### src/rtl/sync_fifo.sv
// Parametrised single-clock FIFO: circular buffer, first-word-fall-through output, occupancy flags.
// Define SYNC_FIFO_ERR_FLAGS_EN to build the sticky overflow/underflow flags; otherwise they read 0.
module sync_fifo #(
    parameter int unsigned DATA_WIDTH       = 32,
    parameter int unsigned DEPTH            = 8,
    parameter int unsigned ALMOST_FULL_THR  = DEPTH - 2,
    parameter int unsigned ALMOST_EMPTY_THR = 2
) (
    input  logic                    clk,
    input  logic                    reset,
    input  logic                    push,
    input  logic [DATA_WIDTH-1:0]   data_in,
    input  logic                    pop,
    output logic [DATA_WIDTH-1:0]   data_out,
    output logic                    fifo_full,
    output logic                    fifo_empty,
    output logic                    almost_full,
    output logic                    almost_empty,
    output logic [$clog2(DEPTH):0]  count,
    output logic                    overflow,
    output logic                    underflow
);

    localparam int unsigned PTR_W = $clog2(DEPTH);
    localparam int unsigned CNT_W = PTR_W + 1;

    logic [DATA_WIDTH-1:0] mem_q [DEPTH];
    logic [PTR_W-1:0]      wr_ptr_q, wr_ptr_d;
    logic [PTR_W-1:0]      rd_ptr_q, rd_ptr_d;
    logic [CNT_W-1:0]      count_q, count_d;
    logic                  wr_en, rd_en;

    // Status decodes depend only on the count register.
    assign fifo_full    = (count_q == CNT_W'(DEPTH));
    assign fifo_empty   = (count_q == '0);
    assign almost_full  = (count_q >= CNT_W'(ALMOST_FULL_THR));
    assign almost_empty = (count_q <= CNT_W'(ALMOST_EMPTY_THR));
    assign count        = count_q;
    assign data_out     = fifo_empty ? '0 : mem_q[rd_ptr_q];

    assign wr_en = push & ~fifo_full;
    assign rd_en = pop & ~fifo_empty;

    always_comb begin
        wr_ptr_d = wr_ptr_q;
        rd_ptr_d = rd_ptr_q;
        count_d  = count_q;
        if (wr_en) wr_ptr_d = wr_ptr_q + PTR_W'(1);
        if (rd_en) rd_ptr_d = rd_ptr_q + PTR_W'(1);
        case ({wr_en, rd_en})
            2'b10:   count_d = count_q + CNT_W'(1);
            2'b01:   count_d = count_q - CNT_W'(1);
            default: count_d = count_q;
        endcase
    end

    always_ff @(posedge clk) begin
        if (reset) begin
            wr_ptr_q <= '0;
            rd_ptr_q <= '0;
            count_q  <= '0;
        end else begin
            wr_ptr_q <= wr_ptr_d;
            rd_ptr_q <= rd_ptr_d;
            count_q  <= count_d;
        end
    end

    // Storage carries no reset; stale words are masked by the empty decode.
    always_ff @(posedge clk) begin
        if (wr_en && !reset) mem_q[wr_ptr_q] <= data_in;
    end

`ifdef SYNC_FIFO_ERR_FLAGS_EN
    logic overflow_q, underflow_q;

    always_ff @(posedge clk) begin
        if (reset) begin
            overflow_q  <= 1'b0;
            underflow_q <= 1'b0;
        end else begin
            if (push && fifo_full)  overflow_q  <= 1'b1;
            if (pop  && fifo_empty) underflow_q <= 1'b1;
        end
    end

    assign overflow  = overflow_q;
    assign underflow = underflow_q;
`else
    assign overflow  = 1'b0;
    assign underflow = 1'b0;
`endif

endmodule

### config.mk
export PLATFORM = asap7
export DESIGN_NAME = sync_fifo
export DESIGN_NICKNAME = d
export VERILOG_FILES = /design/src/rtl/sync_fifo.sv
export SDC_FILE = /design/constraint.sdc
export NUM_CORES = 1
export LEC_CHECK = 0
export BUFFER_PORTS_ARGS = -buffer_cell BUFx2_ASAP7_75t_R
export CAP_MARGIN = 0
export CORE_MARGIN = 1.2
export CORE_UTILIZATION = 43
export CORNER = TC
export CTS_BUF_LIST = BUFx8_ASAP7_75t_R
export CTS_CLUSTER_DIAMETER = 15
export DETAILED_ROUTE_END_ITERATION = 10
export GPL_ROUTABILITY_DRIVEN = 0
export PLACE_DENSITY_LB_ADDON = 0.05
export SKIP_LAST_GASP = 1
export SYNTH_ARGS = -nofsm -noshare
export SYNTH_HDL_FRONTEND = slang
export SYNTH_SLANG_ARGS = --single-unit
### constraint.sdc
# times in ps, capacitances in fF
create_clock -name clk -period 430 [get_ports clk]
set_input_delay 86 -clock clk [delete_from_list [all_inputs] [get_ports clk]]
set_output_delay 86 -clock clk [all_outputs]
set_load 1 [all_outputs]
==> out/results.ini <==
[global_routing]
grt-ovfl-total = 0
grt_util_all_layers_pct = 10.4
grt_start_max_net_pins = 83
grt_pass1_vias = 12300
grt_pass1_wl_um = 7270

[final_layout]
drive_above_1_share_pct = 28.7
num-fill-cells = 2272
multi_input_area_um2 = 91.6
regArea_um2 = 78.5
area_delta_synth_final_pct = 7.92
antenna_cells = 0
fin_nets = 1615
post-route-cell-area_um2 = 208

[hold_path]
min_path_type = input pin to flop

[timing]
hold_viol_final = 0
skew_ps = 4.03
slew_viol_final = 0
period_share_pct = 103
setup_viol_count_final = 32
max_slew_margin_pct = 9.53
layout_min_cycle_time_ps = 441
setup_ws_ps = -10.9
fmax_mhz = 2270
tightest_slew_ps = 289
rsz0062_at_grt = yes

[place]
io_buffers = 75
place_area_um2 = 194
dp_hpwl_um = 2690

[clocking]
cts_hold_buf = 0
h-tree-depth = 2
path_clk_slew_ps = 15
cts_tree = done
cts_buffers = 35
cts_root_buf = BUFx8
clock_sink_count = 269
cts_max_path_buffers = 3
clock_latency_ps = 82

[worst_setup_path]
cp_data_arrival_time_ps = 355
required_ps = 344
endpoint = data_out[21]
r2r-end = mem_q[4][11]
worst_setup_path_end_kind = primary output
path_max_fanout = 26
cp-start-kind = flop
r2r_setup_slack_ps = 50
reg2reg_depth = 6
critical_path_class = flop to primary output
regToRegStartpoint = count[2]

[pwr]
power_mw = 2.57
power.density_nw_per_um2 = 12400
irDropWorstVdd_uv = 4170
power.leakage_nw = 199

[logic_synthesis]
synth_top_cell_by_area = DFFHQNx1
yosysTopAreaCellShare_pct = 40.7
synth_comb_area_leader = compound AO/OA/AOI/OAI gates
synthSimpleGateAreaFrac_pct = 15.1
synth_area_leaders = DFFHQNx1 (41%), AO21x1 (9.5%), OA211x2 (8.2%)
synthCells = 1544
avgSynthCellArea_um2 = 0.125
synthAdderAreaFrac_pct = 0.106
seq_area_frac_synth_pct = 40.7
synth-compound-area-share_pct = 31.9
syn_area_um2 = 193
synth-xor-area-share_pct = 0.333
ys_types = 32
ys_ff_latch = 269
synth_warnings = 1

[detailed_routing]
wl_m2_um = 2130
detailroute.wirelength.m4_um = 357
wl_per_cell_um = 2.87
first_pass_iters = 4
drc = 0
postRouteAntennaNets = 0
viasPerCell = 7.93
m3WireLength_um = 2420
wirelength_um = 5030
vias = 13900
drt_iter0_drc = 277

[floorplan]
start_util_pct = 43.9
die_area_um2 = 556
io_pins = 78
fp-row-count = 77
die_h_um = 23.6
core_um2 = 439
dieWidth_um = 23.6

[flow_run]
cap_violations = 0

[outcome]
violations = negative setup slack
status = complete, but fails checks

[cells in the final DEF, fill, tap and decap left out, types with 26 or more instances in the layout]
| cell | count |
|---|---|
| AOI21x1 | 128 |
| BUFx8 | 47 |
| BUFx3 | 26 |
| BUFx2 | 73 |
| DFFHQNx1 | 266 |
| OR3x1 | 34 |
| OA211x2 | 136 |
| AND3x1 | 137 |
| NOR2x1 | 36 |
| NAND2x1 | 103 |
| AO21x2 | 112 |
| INVx1 | 217 |
| AO21x1 | 210 |
[timing repair]
action,in CTS,in global routing
setup buffers,5,1
gates resized for setup,48,17
pin swaps,3,2
gates cloned,9,5
endpoints found under the hold margin,0,0
endpoints found under the setup margin,32,32
[worst min path at each step]
stage               depth (start not counted)    startpoint  slack (ps)            to
floorplan                                   2  mem_q[1][13]          64  mem_q[1][13]
global placement                            2  mem_q[1][13]          66  mem_q[1][13]
detailed placement                          2  mem_q[1][13]          65  mem_q[1][13]
CTS                                         2         reset          17   wr_ptr_q[1]
global route                                2         reset          17   wr_ptr_q[1]
finish                                      2         reset          21   wr_ptr_q[1]
[metal layers]
metal	share of wire, %	vias up	track usage [%]
M7	0	-	0
M4	7.1	123	1.97
M3	48	675	20.9
M6	0.020	0	0
M1	-	5279	-
M2	42	7834	25.6
M5	2.4	2	2.25
[area by class of cell]
type                    instances  area share [%]
tie cells                       2          0.0421
multi-input cells             928            44.1
well taps                     154            2.16
inverters                     207            4.40
repair buffers                135            7.51
flip-flops and latches        269            37.7
clock inverters                14           0.301
clock buffers                  45            3.78
[flip-flops by register name, indices dropped and copies added, names as in the netlist, named ones only]
| register | flops |
|---|---|
| count | 4 |
| wr_ptr_q | 3 |
| mem_q | 256 |
| rd_ptr_q | 3 |
[cell usage after synthesis (all sizes together)]
cell    count
AO21      322
DFFHQN    269
INV       207
BUF       140
AND3      137
OA211     136
AOI21     128
NAND2     104
NOR2       36
OR3        34
AND2       12
OAI21       3
OR2         3
XNOR2       3
AO22        1
AO33        1
AOI221      1
FA          1
NAND3       1
NOR3        1
OA21        1
OR4         1
TIELO       1
XOR2        1
[report_power, final]
part	internal, mW	total [mW]	switching (mW)
registers	1.01	1.11	0.0967
clock network	0.358	0.631	0.273
logic	0.461	0.835	0.374
total	1.83	2.57	0.744
[cell families after synthesis]
family,Yosys count
buffers and inverters,347
other,1
adders and majority gates,1
AOI/OAI and AO/OA,593
DFF,269
xor gates and xnor gates,4
and+or+nand+nor,329
[stage by stage]
step / std cells / hold WS [ps] / TNS (ps) / worst slack, ps / utilization, %
2_1_floorplan: 1545 / 63.6 / 0 / 116 / -
3_3_place_gp: 1675 / 65.5 / 0 / 49.4 / 44.2
3_5_place_dp: 1675 / 65.1 / 0 / 45.0 / 44.2
4_1_cts: 1748 / 16.8 / -192 / -9.21 / 47.1
5_1_grt: 1754 / 16.6 / -503 / -19.0 / 47.4
6_report: 1754 / 21.0 / -170 / -10.9 / 47.4
[worst max-delay path, stage by stage (launching register included)]
cell and delay [ps]:
DFFHQNx3 79, BUFx12f 29, BUFx12f 24, OA211x2 45, OR3x1 29, OA211x2 36, BUFx2 22
Power figures use the tool's default switching activity.
